[config.mk]
export PLATFORM = asap7
export DESIGN_NAME = ctrl_fsm_mc_flat
export DESIGN_NICKNAME = d
export VERILOG_FILES = /design/src/rtl/ctrl_fsm_mc_if.sv /design/src/rtl/ctrl_fsm_mc.sv /design/src/flat_wrapper.sv
export SDC_FILE = /design/constraint.sdc
export NUM_CORES = 1
export LEC_CHECK = 0
export BUFFER_PORTS_ARGS = -buffer_cell BUFx2_ASAP7_75t_R
export CELL_PAD_IN_SITES_DETAIL_PLACEMENT = 1
export CELL_PAD_IN_SITES_GLOBAL_PLACEMENT = 2
export CORE_ASPECT_RATIO = 2
export CORE_MARGIN = 0.5
export CORE_UTILIZATION = 41
export CORNER = WC
export CTS_BUF_LIST = BUFx8_ASAP7_75t_R
export CTS_CLUSTER_SIZE = 8
export DETAILED_ROUTE_END_ITERATION = 8
export HOLD_SLACK_MARGIN = 6.0
export PLACE_DENSITY = 0.88
export SKIP_CTS_REPAIR_TIMING = 1
export SLEW_MARGIN = 20
export SYNTH_ARGS = -nofsm -noshare
export SYNTH_HDL_FRONTEND = slang
export SYNTH_SLANG_ARGS = --single-unit
[constraint.sdc]
# times in ps, capacitances in fF
create_clock -name clk -period 1160 [get_ports clk]
set_clock_uncertainty 15 [all_clocks]
set_input_delay 58 -clock clk [delete_from_list [all_inputs] [get_ports clk]]
set_output_delay 58 -clock clk [all_outputs]
set_load 5 [all_outputs]
[src/rtl/ctrl_fsm_mc_if.sv]
// Handshake and control bundle between the multi-cycle controller and the datapath/memory side.
// The controller uses the master modport; the datapath/memory side uses slave.
interface ctrl_fsm_mc_if #(parameter int ALUCW = 5);
  logic             instr_valid;
  logic [4:0]       opcode;
  logic             instr_ready;
  logic             Zflag;
  logic             Sflag;
  logic             mem_done;
  logic             RegWrite;
  logic             PcSel;
  logic             PcUpdate;
  logic             Pc2Reg;
  logic             MemEnable;
  logic             MemWr;
  logic             Val2Reg;
  logic             ALUSel;
  logic             Iformat;
  logic [2:0]       ImmSel;
  logic [1:0]       LinkReg;
  logic [ALUCW-1:0] ALUcntrl;
  logic             Halt;
  logic             Err;

  modport master (
    input  instr_valid, opcode, Zflag, Sflag, mem_done,
    output instr_ready, RegWrite, PcSel, PcUpdate, Pc2Reg, MemEnable, MemWr,
           Val2Reg, ALUSel, Iformat, ImmSel, LinkReg, ALUcntrl, Halt, Err
  );

  modport slave (
    output instr_valid, opcode, Zflag, Sflag, mem_done,
    input  instr_ready, RegWrite, PcSel, PcUpdate, Pc2Reg, MemEnable, MemWr,
           Val2Reg, ALUSel, Iformat, ImmSel, LinkReg, ALUcntrl, Halt, Err
  );
endinterface

[src/rtl/ctrl_fsm_mc.sv]
// Multi-cycle control unit: FETCH -> EXEC -> (MEM) -> WB, with a memory-wait timeout,
// sticky halt and a sticky error flag. All outputs are registered.
module ctrl_fsm_mc #(
  parameter int ALUCW        = 5,
  parameter int MEM_TIMEOUT  = 15,
  parameter bit ILLEGAL_HALT = 1'b0
) (
  input logic            clk,
  input logic            rst,
  ctrl_fsm_mc_if.master  bus
);

  localparam int CW = (MEM_TIMEOUT > 1) ? $clog2(MEM_TIMEOUT) : 1;
  localparam logic [CW-1:0] TLAST = CW'(MEM_TIMEOUT - 1);

  typedef enum logic [2:0] {FETCH, EXEC, MEM, WB, HALTED} state_t;

  typedef struct packed {
    logic             pc2reg;
    logic             val2reg;
    logic             alusel;
    logic             iformat;
    logic [2:0]       immsel;
    logic [1:0]       linkreg;
    logic [ALUCW-1:0] alu;
    logic             wr;
    logic             mem;
    logic             st;
    logic             illegal;
    logic             hlt;
  } dec_t;

  state_t          state;
  logic [4:0]      op;
  logic            cur_wr, cur_mem, cur_st, cur_ill, cur_hlt;
  logic [CW-1:0]   wcnt;
  dec_t            dnext;

  function automatic dec_t decode(input logic [4:0] o);
    dec_t d;
    d = '0;
    casez (o)
      5'b00000: d.hlt = 1'b1;
      5'b0001?: d.illegal = 1'b1;
      5'b00100: d.immsel = 3'b110;
      5'b00110: begin
        d.immsel = 3'b110; d.linkreg = 2'b10; d.wr = 1'b1; d.pc2reg = 1'b1;
      end
      5'b00101: begin
        d.immsel = 3'b101; d.alu = ALUCW'(5'b01000);
      end
      5'b00111: begin
        d.immsel = 3'b101; d.linkreg = 2'b10; d.wr = 1'b1; d.pc2reg = 1'b1;
        d.alu = ALUCW'(5'b01000);
      end
      5'b010??, 5'b101??: begin
        d.alusel = 1'b1; d.iformat = 1'b1; d.alu = ALUCW'(o); d.wr = 1'b1;
        d.immsel = o[1] ? 3'b000 : 3'b100;
      end
      5'b011??: d.immsel = 3'b101;
      5'b10000, 5'b10001, 5'b10011: begin
        d.immsel = 3'b100; d.alu = ALUCW'(5'b01000); d.alusel = 1'b1; d.mem = 1'b1;
        d.st = (o != 5'b10001);
        d.wr = (o != 5'b10000);
        d.val2reg = (o == 5'b10001);
        d.linkreg = (o == 5'b10011) ? 2'b01 : 2'b00;
      end
      5'b11000: begin
        d.immsel = 3'b101; d.linkreg = 2'b01; d.wr = 1'b1;
      end
      5'b10010: begin
        d.immsel = 3'b001; d.linkreg = 2'b01; d.wr = 1'b1;
      end
      5'b11001, 5'b1101?, 5'b111??: begin
        d.alu = ALUCW'(o); d.wr = 1'b1;
      end
      default: ;
    endcase
    return d;
  endfunction

  // Jumps always redirect; conditional branches pick Z/~Z/S/~S from the low opcode bits.
  function automatic logic pcsel_of(input logic [4:0] o, input logic z, input logic s);
    logic r;
    r = 1'b0;
    casez (o)
      5'b001??: r = 1'b1;
      5'b011??: begin
        case (o[1:0])
          2'b00:   r = z;
          2'b01:   r = ~z;
          2'b10:   r = s;
          default: r = ~s;
        endcase
      end
      default: r = 1'b0;
    endcase
    return r;
  endfunction

  assign dnext = decode(bus.opcode);

  // instr_ready is registered, so the controller spends one idle FETCH cycle after reset.
  always_ff @(posedge clk) begin
    if (rst) begin
      state           <= FETCH;
      op              <= '0;
      cur_wr          <= 1'b0;
      cur_mem         <= 1'b0;
      cur_st          <= 1'b0;
      cur_ill         <= 1'b0;
      cur_hlt         <= 1'b0;
      wcnt            <= '0;
      bus.instr_ready <= 1'b0;
      bus.RegWrite    <= 1'b0;
      bus.PcSel       <= 1'b0;
      bus.PcUpdate    <= 1'b0;
      bus.Pc2Reg      <= 1'b0;
      bus.MemEnable   <= 1'b0;
      bus.MemWr       <= 1'b0;
      bus.Val2Reg     <= 1'b0;
      bus.ALUSel      <= 1'b0;
      bus.Iformat     <= 1'b0;
      bus.ImmSel      <= '0;
      bus.LinkReg     <= '0;
      bus.ALUcntrl    <= '0;
      bus.Halt        <= 1'b0;
      bus.Err         <= 1'b0;
    end else begin
      case (state)
        FETCH: begin
          bus.instr_ready <= 1'b1;
          if (bus.instr_ready && bus.instr_valid) begin
            state           <= EXEC;
            op              <= bus.opcode;
            bus.instr_ready <= 1'b0;
            cur_wr          <= dnext.wr;
            cur_mem         <= dnext.mem;
            cur_st          <= dnext.st;
            cur_ill         <= dnext.illegal;
            cur_hlt         <= dnext.hlt;
            bus.Pc2Reg      <= dnext.pc2reg;
            bus.Val2Reg     <= dnext.val2reg;
            bus.ALUSel      <= dnext.alusel;
            bus.Iformat     <= dnext.iformat;
            bus.ImmSel      <= dnext.immsel;
            bus.LinkReg     <= dnext.linkreg;
            bus.ALUcntrl    <= dnext.alu;
            if (dnext.illegal) bus.Err <= 1'b1;
          end
        end
        EXEC: begin
          if (cur_hlt || (cur_ill && ILLEGAL_HALT)) begin
            state    <= HALTED;
            bus.Halt <= 1'b1;
          end else if (cur_mem) begin
            state         <= MEM;
            bus.MemEnable <= 1'b1;
            bus.MemWr     <= cur_st;
            bus.PcSel     <= pcsel_of(op, bus.Zflag, bus.Sflag);
            wcnt          <= '0;
          end else begin
            state        <= WB;
            bus.PcUpdate <= 1'b1;
            bus.RegWrite <= cur_wr;
            bus.PcSel    <= pcsel_of(op, bus.Zflag, bus.Sflag);
          end
        end
        // A completion on the final allowed cycle still counts as success.
        MEM: begin
          if (bus.mem_done) begin
            state         <= WB;
            bus.MemEnable <= 1'b0;
            bus.MemWr     <= 1'b0;
            bus.PcUpdate  <= 1'b1;
            bus.RegWrite  <= cur_wr;
          end else if ((MEM_TIMEOUT != 0) && (wcnt == TLAST)) begin
            state         <= HALTED;
            bus.MemEnable <= 1'b0;
            bus.MemWr     <= 1'b0;
            bus.PcSel     <= 1'b0;
            bus.Err       <= 1'b1;
            bus.Halt      <= 1'b1;
          end else begin
            wcnt <= wcnt + CW'(1);
          end
        end
        WB: begin
          state           <= FETCH;
          bus.instr_ready <= 1'b1;
          bus.RegWrite    <= 1'b0;
          bus.PcUpdate    <= 1'b0;
          bus.PcSel       <= 1'b0;
          bus.Pc2Reg      <= 1'b0;
          bus.Val2Reg     <= 1'b0;
          bus.ALUSel      <= 1'b0;
          bus.Iformat     <= 1'b0;
          bus.ImmSel      <= '0;
          bus.LinkReg     <= '0;
          bus.ALUcntrl    <= '0;
        end
        HALTED: begin
          bus.Halt        <= 1'b1;
          bus.instr_ready <= 1'b0;
          bus.RegWrite    <= 1'b0;
          bus.PcUpdate    <= 1'b0;
          bus.PcSel       <= 1'b0;
          bus.MemEnable   <= 1'b0;
          bus.MemWr       <= 1'b0;
        end
        default: state <= FETCH;
      endcase
    end
  end

endmodule

[src/flat_wrapper.sv]
// flat-port wrapper written by rule: the top's interface ports become plain ports
module ctrl_fsm_mc_flat 
#(
  parameter int ALUCW        = 5,
  parameter int MEM_TIMEOUT  = 15,
  parameter bit ILLEGAL_HALT = 1'b0
)
  (clk, rst, bus_instr_valid, bus_opcode, bus_Zflag, bus_Sflag, bus_mem_done, bus_instr_ready, bus_RegWrite, bus_PcSel, bus_PcUpdate, bus_Pc2Reg, bus_MemEnable, bus_MemWr, bus_Val2Reg, bus_ALUSel, bus_Iformat, bus_ImmSel, bus_LinkReg, bus_ALUcntrl, bus_Halt, bus_Err);
  ctrl_fsm_mc_if #(.ALUCW(ALUCW)) bus_i ();
  input logic clk;
  input logic rst;
  input wire logic [$bits(bus_i.instr_valid)-1:0] bus_instr_valid;
  input wire logic [$bits(bus_i.opcode)-1:0] bus_opcode;
  input wire logic [$bits(bus_i.Zflag)-1:0] bus_Zflag;
  input wire logic [$bits(bus_i.Sflag)-1:0] bus_Sflag;
  input wire logic [$bits(bus_i.mem_done)-1:0] bus_mem_done;
  output wire logic [$bits(bus_i.instr_ready)-1:0] bus_instr_ready;
  output wire logic [$bits(bus_i.RegWrite)-1:0] bus_RegWrite;
  output wire logic [$bits(bus_i.PcSel)-1:0] bus_PcSel;
  output wire logic [$bits(bus_i.PcUpdate)-1:0] bus_PcUpdate;
  output wire logic [$bits(bus_i.Pc2Reg)-1:0] bus_Pc2Reg;
  output wire logic [$bits(bus_i.MemEnable)-1:0] bus_MemEnable;
  output wire logic [$bits(bus_i.MemWr)-1:0] bus_MemWr;
  output wire logic [$bits(bus_i.Val2Reg)-1:0] bus_Val2Reg;
  output wire logic [$bits(bus_i.ALUSel)-1:0] bus_ALUSel;
  output wire logic [$bits(bus_i.Iformat)-1:0] bus_Iformat;
  output wire logic [$bits(bus_i.ImmSel)-1:0] bus_ImmSel;
  output wire logic [$bits(bus_i.LinkReg)-1:0] bus_LinkReg;
  output wire logic [$bits(bus_i.ALUcntrl)-1:0] bus_ALUcntrl;
  output wire logic [$bits(bus_i.Halt)-1:0] bus_Halt;
  output wire logic [$bits(bus_i.Err)-1:0] bus_Err;
  assign bus_i.instr_valid = bus_instr_valid;
  assign bus_i.opcode = bus_opcode;
  assign bus_i.Zflag = bus_Zflag;
  assign bus_i.Sflag = bus_Sflag;
  assign bus_i.mem_done = bus_mem_done;
  assign bus_instr_ready = bus_i.instr_ready;
  assign bus_RegWrite = bus_i.RegWrite;
  assign bus_PcSel = bus_i.PcSel;
  assign bus_PcUpdate = bus_i.PcUpdate;
  assign bus_Pc2Reg = bus_i.Pc2Reg;
  assign bus_MemEnable = bus_i.MemEnable;
  assign bus_MemWr = bus_i.MemWr;
  assign bus_Val2Reg = bus_i.Val2Reg;
  assign bus_ALUSel = bus_i.ALUSel;
  assign bus_Iformat = bus_i.Iformat;
  assign bus_ImmSel = bus_i.ImmSel;
  assign bus_LinkReg = bus_i.LinkReg;
  assign bus_ALUcntrl = bus_i.ALUcntrl;
  assign bus_Halt = bus_i.Halt;
  assign bus_Err = bus_i.Err;
  ctrl_fsm_mc #(.ALUCW(ALUCW), .MEM_TIMEOUT(MEM_TIMEOUT), .ILLEGAL_HALT(ILLEGAL_HALT)) u_core (.clk(clk), .rst(rst), .bus(bus_i));
endmodule
==> impl_metrics.ini, run 1 <==
[drt]
routed_via_density = 5.93
drt_pre_antenna_iters = 4
ant_nets = 0
first_iter_violations = 51
wl_per_cell_um = 1.63
wl_um = 589
num_vias = 2142
drc = 0

[timing]
setup_slack_ps = 668
tns_ps = 0
clock.fmax_ghz = 2.03
hold_viol = 0
relSlewSlack = 0.269
tightest_slew_ps = 234
final_max_slew_viol_count = 0
rsz0062_at_grt = false
setup_viol = 0
fin_crit_ps = 492
period_share = 0.424

[synthesis]
yosysUniqueCellTypes = 37
syn_area_per_cell_um2 = 0.121
ys_ff_latch = 37
yosys_warnings = 1
synthCells = 254
syn_area_um2 = 30.7
synth_seq_area_share = 0.351
syn_nets = 265

[cells_and_area]
final_layout_size_suffix_gt1_frac = 0.358
fin_area_um2 = 34.7
fin_nets = 282
area_growth_pct = 13.1
final-instance-count-excl-fill = 361
n_antenna_cell = 0

[cts]
clk_latency_ps = 67
cts.clk_slew.worst_paths_ps = 22
cts_tree = done
clockBufferDepth = 2
numClockSinks = 37
cts-root-buf = BUFx8
h-tree-depth = 2
cts_buffers = 5

[setup_path]
reg2reg_to = u_core.bus.ALUcntrl[4]
reg2reg_from = u_core.state[0]
path_class = flop to flop
rrSetupSlack_ps = 668
cp.required_ps = 1207
r2r_cells = 4
worstPathArrival_ps = 538
cpPeakStageDelay_ps = 173
startpoint_type = flop
cp-end-kind = flop
crit_path_top_delay_cell = AND5x1
cp_max_fo = 20
path_cells = AND5x1 > OR2x2 > NOR2x1 > AO22x1

[floorplanning]
core-area_um2 = 73.5
die-area_um2 = 94.2
die-width_um = 7.12
initial_core_util = 0.418
die_h_um = 13.2
rows = 45
ios = 33

[power]
p_comb_frac = 0.386
clockPowerShare = 0.219
power_switching_mw = 0.0376
power.leakage_nw = 431
p_seq_frac = 0.395
cellInternalPower_mw = 0.0699
switching_share = 0.348
vdd_drop_max_mv = 0.680
p_per_area_nw_per_um2 = 3110

[min_path]
min_path_type = primary input to flop
hold_start = bus_opcode[4]
worstHoldEndpoint = u_core.bus.ALUcntrl[4]
holdPathStages = 2

[global_route]
grt_util_all_layers = 0.0823
grt_pass1_vias = 2124
grt_max_degree = 25
grt_overflow_total = 0
grt_pass1_wl_um = 974

[placed_design]
dpl.hpwl_um = 436
post-place-ws_ps = 673
io_buffer_count = 32
routabilityCongestion = 0.481
place_area_um2 = 33.6
placedCellCount = 354

[job]
maxCapViolations = 0

[status]
status = finished, final reports clean
## layout make-up
class                   count  area (um^2)
multi-input cells         155         16.1
clock buffers               6         1.05
inverters                  40         1.78
repair buffers             32         2.33
well taps                  90         2.62
fillers                   531         38.8
clock inverters             1       0.0437
flip-flops and latches     37         10.8
## sequential cells by signal (all words and copies together), names as in the netlist, 2 cells and up
name and flops:
u_core.bus.ALUcntrl 5, u_core.bus.ImmSel 3, u_core.bus.LinkReg 2, u_core.op 5, u_core.state 3, u_core.wcnt 4
## power by group through the flow
stage	Sequential (mW)	Clock [mW]	Combinational, mW
after floorplan	0.0415	0	0.0430
after global routing	0.0431	0.0250	0.0440
after CTS	0.0427	0.0241	0.0419
after detailed placement	0.0437	0	0.0417
after global placement	0.0436	0	0.0412
final	0.0427	0.0236	0.0417
## stage by stage
stage	utilization	power [mW]	hold slack, ps
floorplan	-	0.0845	56.7
global placement	0.458	0.0847	61.8
detailed placement	0.458	0.0854	63.1
CTS	0.472	0.109	27.9
global route	0.472	0.112	28.6
finish	0.472	0.108	28.7
## layout by cell type (no fill, tap or decap), types with 3 or more instances in the layout
cell,Yosys,layout
INVx1,38,39
DFFHQNx1,37,37
BUFx2,16,32
OR3x1,19,19
OA21x2,16,16
AO21x1,16,16
NOR2x1,15,15
NAND2x1,12,12
AND2x2,10,10
OA211x2,9,9
AOI21x1,8,8
AND3x1,6,6
BUFx8,0,6
OR2x2,5,5
OR4x2,5,5
OR4x1,5,5
XNOR2x2,4,4
AND4x1,3,3
AO22x1,3,3
AOI211x1,3,3
## cell usage after synthesis (all sizes together)
| master | instances | area, um^2 |
|---|---|---|
| DFFHQN | 37 | 10.8 |
| INV | 40 | 1.78 |
| AND5 | 1 | 0.117 |
| OR4 | 10 | 1.09 |
| OAI21 | 1 | 0.117 |
| AOI21 | 8 | 0.933 |
| AO32 | 1 | 0.117 |
| AOI211 | 3 | 0.525 |
| AO221 | 2 | 0.292 |
| NOR2 | 16 | 1.46 |
| NOR3 | 1 | 0.160 |
| NAND2 | 13 | 1.20 |
| OAI22 | 1 | 0.146 |
| OR3 | 19 | 1.66 |
| AND2 | 10 | 0.875 |
| AO22 | 3 | 0.394 |
| OA222 | 1 | 0.175 |
| AO21 | 16 | 1.40 |
| AND3 | 6 | 0.525 |
| OR2 | 6 | 0.554 |
| AND4 | 4 | 0.423 |
| BUF | 22 | 2.04 |
| OR5 | 1 | 0.131 |
| OA211 | 9 | 1.05 |
| NAND3 | 1 | 0.160 |
| OA21 | 16 | 1.63 |
| XOR2 | 2 | 0.321 |
| XNOR2 | 4 | 0.642 |
## kinds of logic (layout without fill, tap and decap cells)
| family | count (synthesis) | in the layout | share of synthesized area |
|---|---|---|---|
| buffers and inverters | 62 | 79 | 0.124 |
| DFF | 37 | 37 | 0.351 |
| xor gates and xnor gates | 6 | 6 | 0.0313 |
| AOI/OAI and AO/OA | 61 | 61 | 0.221 |
| and+or+nand+nor | 88 | 88 | 0.272 |
## routing by layer
layer	routed length [um]	share of wire	track usage	vias to the layer above
M1	-	-	-	879
M2	235	0.40	0.180	1160
M3	303	0.51	0.167	84
M4	36	0.061	0.0275	19
M5	14	0.024	0.0247	0
M6	0	0	0	0
M7	0	0	0	-
## critical path: cells and delay by family (launching register included)
| family | cells | cell delay (ps) |
|---|---|---|
| flip-flops | 1 | 134 |
| AND/OR/NAND/NOR | 3 | 280 |
| AO/OA/AOI/OAI | 1 | 53 |
## how the worst max path moves through the flow
stage                               start                      to  slack (ps)  depth (start not counted)
final                     u_core.state[0]  u_core.bus.ALUcntrl[4]         668                          4
after global routing      u_core.state[0]  u_core.bus.ALUcntrl[4]         647                          4
after CTS                 u_core.state[0]  u_core.bus.ALUcntrl[4]         669                          4
after detailed placement  u_core.state[0]  u_core.bus.ALUcntrl[4]         673                          4
after global placement    u_core.state[0]  u_core.bus.ALUcntrl[4]         685                          4
after floorplan           u_core.state[0]       u_core.bus.ALUSel         760                          6
Note: power is estimated with default switching activity, not from simulation.
==> run 2, diff against run 1 <==
--- a/config.mk
+++ b/config.mk
@@ -10,13 +10,13 @@
 export CELL_PAD_IN_SITES_GLOBAL_PLACEMENT = 2
 export CORE_ASPECT_RATIO = 2
 export CORE_MARGIN = 0.5
-export CORE_UTILIZATION = 41
+export CORE_UTILIZATION = 34
 export CORNER = WC
 export CTS_BUF_LIST = BUFx8_ASAP7_75t_R
 export CTS_CLUSTER_SIZE = 8
 export DETAILED_ROUTE_END_ITERATION = 8
 export HOLD_SLACK_MARGIN = 6.0
-export PLACE_DENSITY = 0.88
+export PLACE_DENSITY = 0.78
 export SKIP_CTS_REPAIR_TIMING = 1
 export SLEW_MARGIN = 20
 export SYNTH_ARGS = -nofsm -noshare
==> constraint.sdc (replaced) <==
# times in ps, capacitances in fF
create_clock -name clk -period 430 [get_ports clk]
set_clock_uncertainty 15 [all_clocks]
set_input_delay 21.5 -clock clk [delete_from_list [all_inputs] [get_ports clk]]
set_output_delay 21.5 -clock clk [all_outputs]
set_load 5 [all_outputs]
==> impl_metrics.ini, run 2 (synthesis gave the netlist of run 1 again) <==
[cts]
clockBufferDepth = 2
cts_buffers = 5
cts_tree = done
h-tree-depth = 2
clk_latency_ps = 68
cts.clk_slew.worst_paths_ps = 22
numClockSinks = 37
cts-root-buf = BUFx8

[placed_design]
io_buffer_count = 32
dpl.hpwl_um = 542
routabilityCongestion = 0.519

[cells_and_area]
layout_common_cells = 42 x BUFx2, 39 x INVx1, 37 x DFFHQNx1, 19 x OR3x1
n_antenna_cell = 0
final_layout_size_suffix_gt1_frac = 0.385
reg_top3 = u_core.bus.ALUcntrl: 5 flops, u_core.op: 5 flops, u_core.wcnt: 4 flops
area_growth_pct = 17.0
layout_commonest_cell = BUFx2
fin_nets = 294
postLayoutCoreUtil = 0.409

[timing]
fin_crit_ps = 399
tightest_slew_ps = 134
setup_viol = 0
hold_slack_ps = 9.32
rsz0062_at_grt = false
relSlewSlack = 0.581
tns_ps = 0
final_max_slew_viol_count = 0
clock.fmax_ghz = 2.51
period_share = 0.928
hold_viol = 0

[drt]
wl_per_cell_um = 1.75
drt_pre_antenna_iters = 2
wl_um = 667
ant_nets = 0
routed_via_density = 5.73
first_iter_violations = 16
num_vias = 2185
drc = 0

[floorplanning]
die-area_um2 = 111
die_h_um = 14.4
die-width_um = 7.72
rows = 49
ios = 33
core-area_um2 = 87.9
initial_core_util = 0.349

[min_path]
min_path_type = primary input to flop
holdPathStages = 3
hold_start = bus_opcode[2]

[setup_path]
cp-end-kind = flop
crit_path_top_delay_cell = DFFHQNx1
reg2reg_from = u_core.state[0]
cp.depth = 6
worstPathArrival_ps = 432
startpoint_type = flop
path_class = flop to flop
crit_buf_inv = 1
path_cells = BUFx2 > NAND2x1 > NOR2x1 > AO221x1 > NAND3x1 > OA211x2
cp_max_fo = 8
cpPeakStageDelay_ps = 98
cp.required_ps = 463
crit_start = u_core.state[0]
r2r_cells = 6
cp_top_family = compound AO/OA/AOI/OAI gates

[job]
maxCapViolations = 0

[power]
power.leakage_nw = 449
vdd_drop_max_mv = 1.97
p_per_area_nw_per_um2 = 8330

[global_route]
grt_util_all_layers = 0.0790
grt_pass1_vias = 2263
grt_overflow_total = 0
grt_max_degree = 22
grt_pass1_wl_um = 1070

[status]
status = finished, final reports clean
run 2: changes by cell type in the layout (fill, tap and decap cells not counted):
cell / change
BUFx6f: +1
BUFx2: +10
BUFx3: +1
run 2: report_power, final:
part | total (mW) | leakage (nW) | internal (mW) | switching (mW)
Combinational | 0.124 | 333 | 0.0535 | 0.0703
Sequential | 0.111 | 95.4 | 0.103 | 0.00810
Clock | 0.0637 | 20.2 | 0.0373 | 0.0264
Total | 0.299 | 449 | 0.194 | 0.105
run 2: metrics by stage:
stage	instance area [um^2]	setup WS, ps	total power [mW]	cells
finish	35.9	30.9	0.299	381
global route	35.9	20.1	0.310	381
CTS	35.7	31.8	0.301	378
detailed placement	34.6	29.7	0.239	371
global placement	34.6	31.3	0.238	371
floorplan	30.7	30.0	0.227	254
run 2: per-layer routing:
metal	GRT usage	vias to the layer above	routed length [um]
M1	-	903	-
M2	0.131	1188	222
M3	0.195	68	398
M4	0.0152	26	20
M5	0.0330	0	25
M6	0	0	0
M7	0	-	0
run 2: final timing paths:
check,to,slack [ps]
max,u_core.bus.PcUpdate,31
min,u_core.bus.LinkReg[0],9
max reg2reg,u_core.bus.PcUpdate,31
min reg2reg,u_core.bus.MemWr,62
run 2: worst min-delay path, stage by stage:
cell,delay [ps]
BUFx2,41
OR4x1,34
AOI21x1,13
run 2: final cells by class:
type                       instances  area (um^2)
clock buffer                       6         1.05
clock inverter                     1       0.0437
fill                             584         52.0
inverter                          40         1.78
multi-input combinational        155         16.1
sequential                        37         10.8
tap                               98         2.86
timing repair buffer              44         3.30
==> run 3, diff against run 2 <==
--- a/config.mk
+++ b/config.mk
@@ -6,17 +6,17 @@
 export NUM_CORES = 1
 export LEC_CHECK = 0
 export BUFFER_PORTS_ARGS = -buffer_cell BUFx2_ASAP7_75t_R
-export CELL_PAD_IN_SITES_DETAIL_PLACEMENT = 1
-export CELL_PAD_IN_SITES_GLOBAL_PLACEMENT = 2
+export CELL_PAD_IN_SITES_DETAIL_PLACEMENT = 0
+export CELL_PAD_IN_SITES_GLOBAL_PLACEMENT = 1
 export CORE_ASPECT_RATIO = 2
 export CORE_MARGIN = 0.5
-export CORE_UTILIZATION = 34
+export CORE_UTILIZATION = 42
 export CORNER = WC
 export CTS_BUF_LIST = BUFx8_ASAP7_75t_R
 export CTS_CLUSTER_SIZE = 8
 export DETAILED_ROUTE_END_ITERATION = 8
 export HOLD_SLACK_MARGIN = 6.0
-export PLACE_DENSITY = 0.78
+export PLACE_DENSITY = 0.79
 export SKIP_CTS_REPAIR_TIMING = 1
 export SLEW_MARGIN = 20
 export SYNTH_ARGS = -nofsm -noshare
==> impl_metrics.ini, run 3 (synthesis gave the netlist of run 1 again) <==
[status]
status = finished, final reports clean

[cts]
h-tree-depth = 2
cts_tree = done
clk_latency_ps = 68
cts.clk_slew.worst_paths_ps = 24
cts_buffers = 5
clockBufferDepth = 2
cts-root-buf = BUFx8
numClockSinks = 37

[floorplanning]
die-area_um2 = 92.2
die-width_um = 7.05
ios = 33
rows = 44
die_h_um = 13.1
core-area_um2 = 71.2
initial_core_util = 0.431

[timing]
fin_crit_ps = 403
clock.fmax_ghz = 2.48
rsz0062_at_grt = false
tns_ps = 0
setup_viol = 0
final_max_slew_viol_count = 0
hold_slack_ps = 7.84
hold_viol = 0
relSlewSlack = 0.623
tightest_slew_ps = 121
setup_slack_ps = 26.6
period_share = 0.938

[global_route]
grt_pass1_wl_um = 969
grt_pass1_vias = 2117
grt_overflow_total = 0
grt_util_all_layers = 0.0875
grt_max_degree = 20

[placed_design]
dpl.hpwl_um = 469
io_buffer_count = 32
routabilityCongestion = 0.535
post-place-ws_ps = 29.5

[cells_and_area]
layout_commonest_cell = BUFx2
layout_common_cells = 45 x BUFx2, 38 x INVx1, 37 x DFFHQNx1, 19 x OR3x1
n_antenna_cell = 0
fin_nets = 296
final_layout_size_suffix_gt1_frac = 0.395
area_growth_pct = 16.6
reg_top3 = u_core.bus.ALUcntrl: 5 flops, u_core.op: 5 flops, u_core.wcnt: 4 flops
postLayoutCoreUtil = 0.503

[drt]
wl_m3_um = 354
dr_wl_m4_um = 24
drc = 0
first_iter_violations = 47
wl_per_cell_um = 1.60
top_layer = M5
wl_um = 597
num_vias = 2166
ant_nets = 0
drt_pre_antenna_iters = 3
wl_m2_um = 192
routed_via_density = 5.79

[power]
power.leakage_nw = 450
vdd_drop_max_mv = 2.04
p_seq_frac = 0.369
cellInternalPower_mw = 0.194
power_switching_mw = 0.106
switching_share = 0.353
p_per_area_nw_per_um2 = 8400
clockPowerShare = 0.225
p_comb_frac = 0.405

[setup_path]
startpoint_type = flop
worstPathArrival_ps = 434
cp.required_ps = 460
path_class = flop to flop
cp-end-kind = flop
cp_max_fo = 10

[job]
maxCapViolations = 0

[min_path]
min_path_type = primary input to flop
-- run 3: cell count changes in the layout (fill, tap and decap cells not counted), sizes merged --
cell and delta:
INV +1, BUF +2
-- run 3: cell type report --
| type | count | area [um^2] |
|---|---|---|
| clock inverter | 2 | 0.160 |
| clock buffer | 6 | 1.05 |
| timing repair buffer | 46 | 3.37 |
| multi-input combinational | 155 | 16.1 |
| sequential | 37 | 10.8 |
| inverter | 40 | 1.78 |
| tap | 88 | 2.57 |
| fill | 399 | 35.4 |
-- run 3: path summary, 6_finish.rpt --
check	from	endpoint	slack, ps	cells after the start
worst max register to register	u_core.state[1]	u_core.bus.LinkReg[0]	27	5
worst min register to register	u_core.bus.MemWr	u_core.bus.MemWr	61	1
worst max-delay path	u_core.state[1]	u_core.bus.LinkReg[0]	27	5
worst min-delay path	bus_opcode[2]	u_core.bus.LinkReg[0]	8	3
-- run 3: layer usage --
| metal | vias to the layer above | global-route usage |
|---|---|---|
| M1 | 908 | - |
| M2 | 1140 | 0.149 |
| M3 | 87 | 0.211 |
| M4 | 31 | 0.0196 |
| M5 | 0 | 0.0391 |
| M6 | 0 | 0 |
| M7 | - | 0 |
-- run 3: through the flow --
stage | cells | cell area, um^2 | power (mW)
floorplan | 254 | 30.7 | 0.227
global placement | 361 | 34.2 | 0.235
detailed placement | 361 | 34.2 | 0.235
CTS | 369 | 35.4 | 0.302
global route | 374 | 35.8 | 0.312
finish | 374 | 35.8 | 0.301
-- run 3: power groups by stage --
stage	Combinational, mW	Clock, mW	Sequential [mW]
floorplan	0.115	0	0.112
global placement	0.121	0	0.114
detailed placement	0.121	0	0.114
CTS	0.122	0.0691	0.111
global route	0.128	0.0726	0.112
finish	0.122	0.0678	0.111
-- run 3: critical path: stages, from the launching register on --
cell and delay (ps):
DFFHQNx1 99, INVx2 36, OR4x2 84, BUFx2 58
OR4x1 66, AOI21x1 19
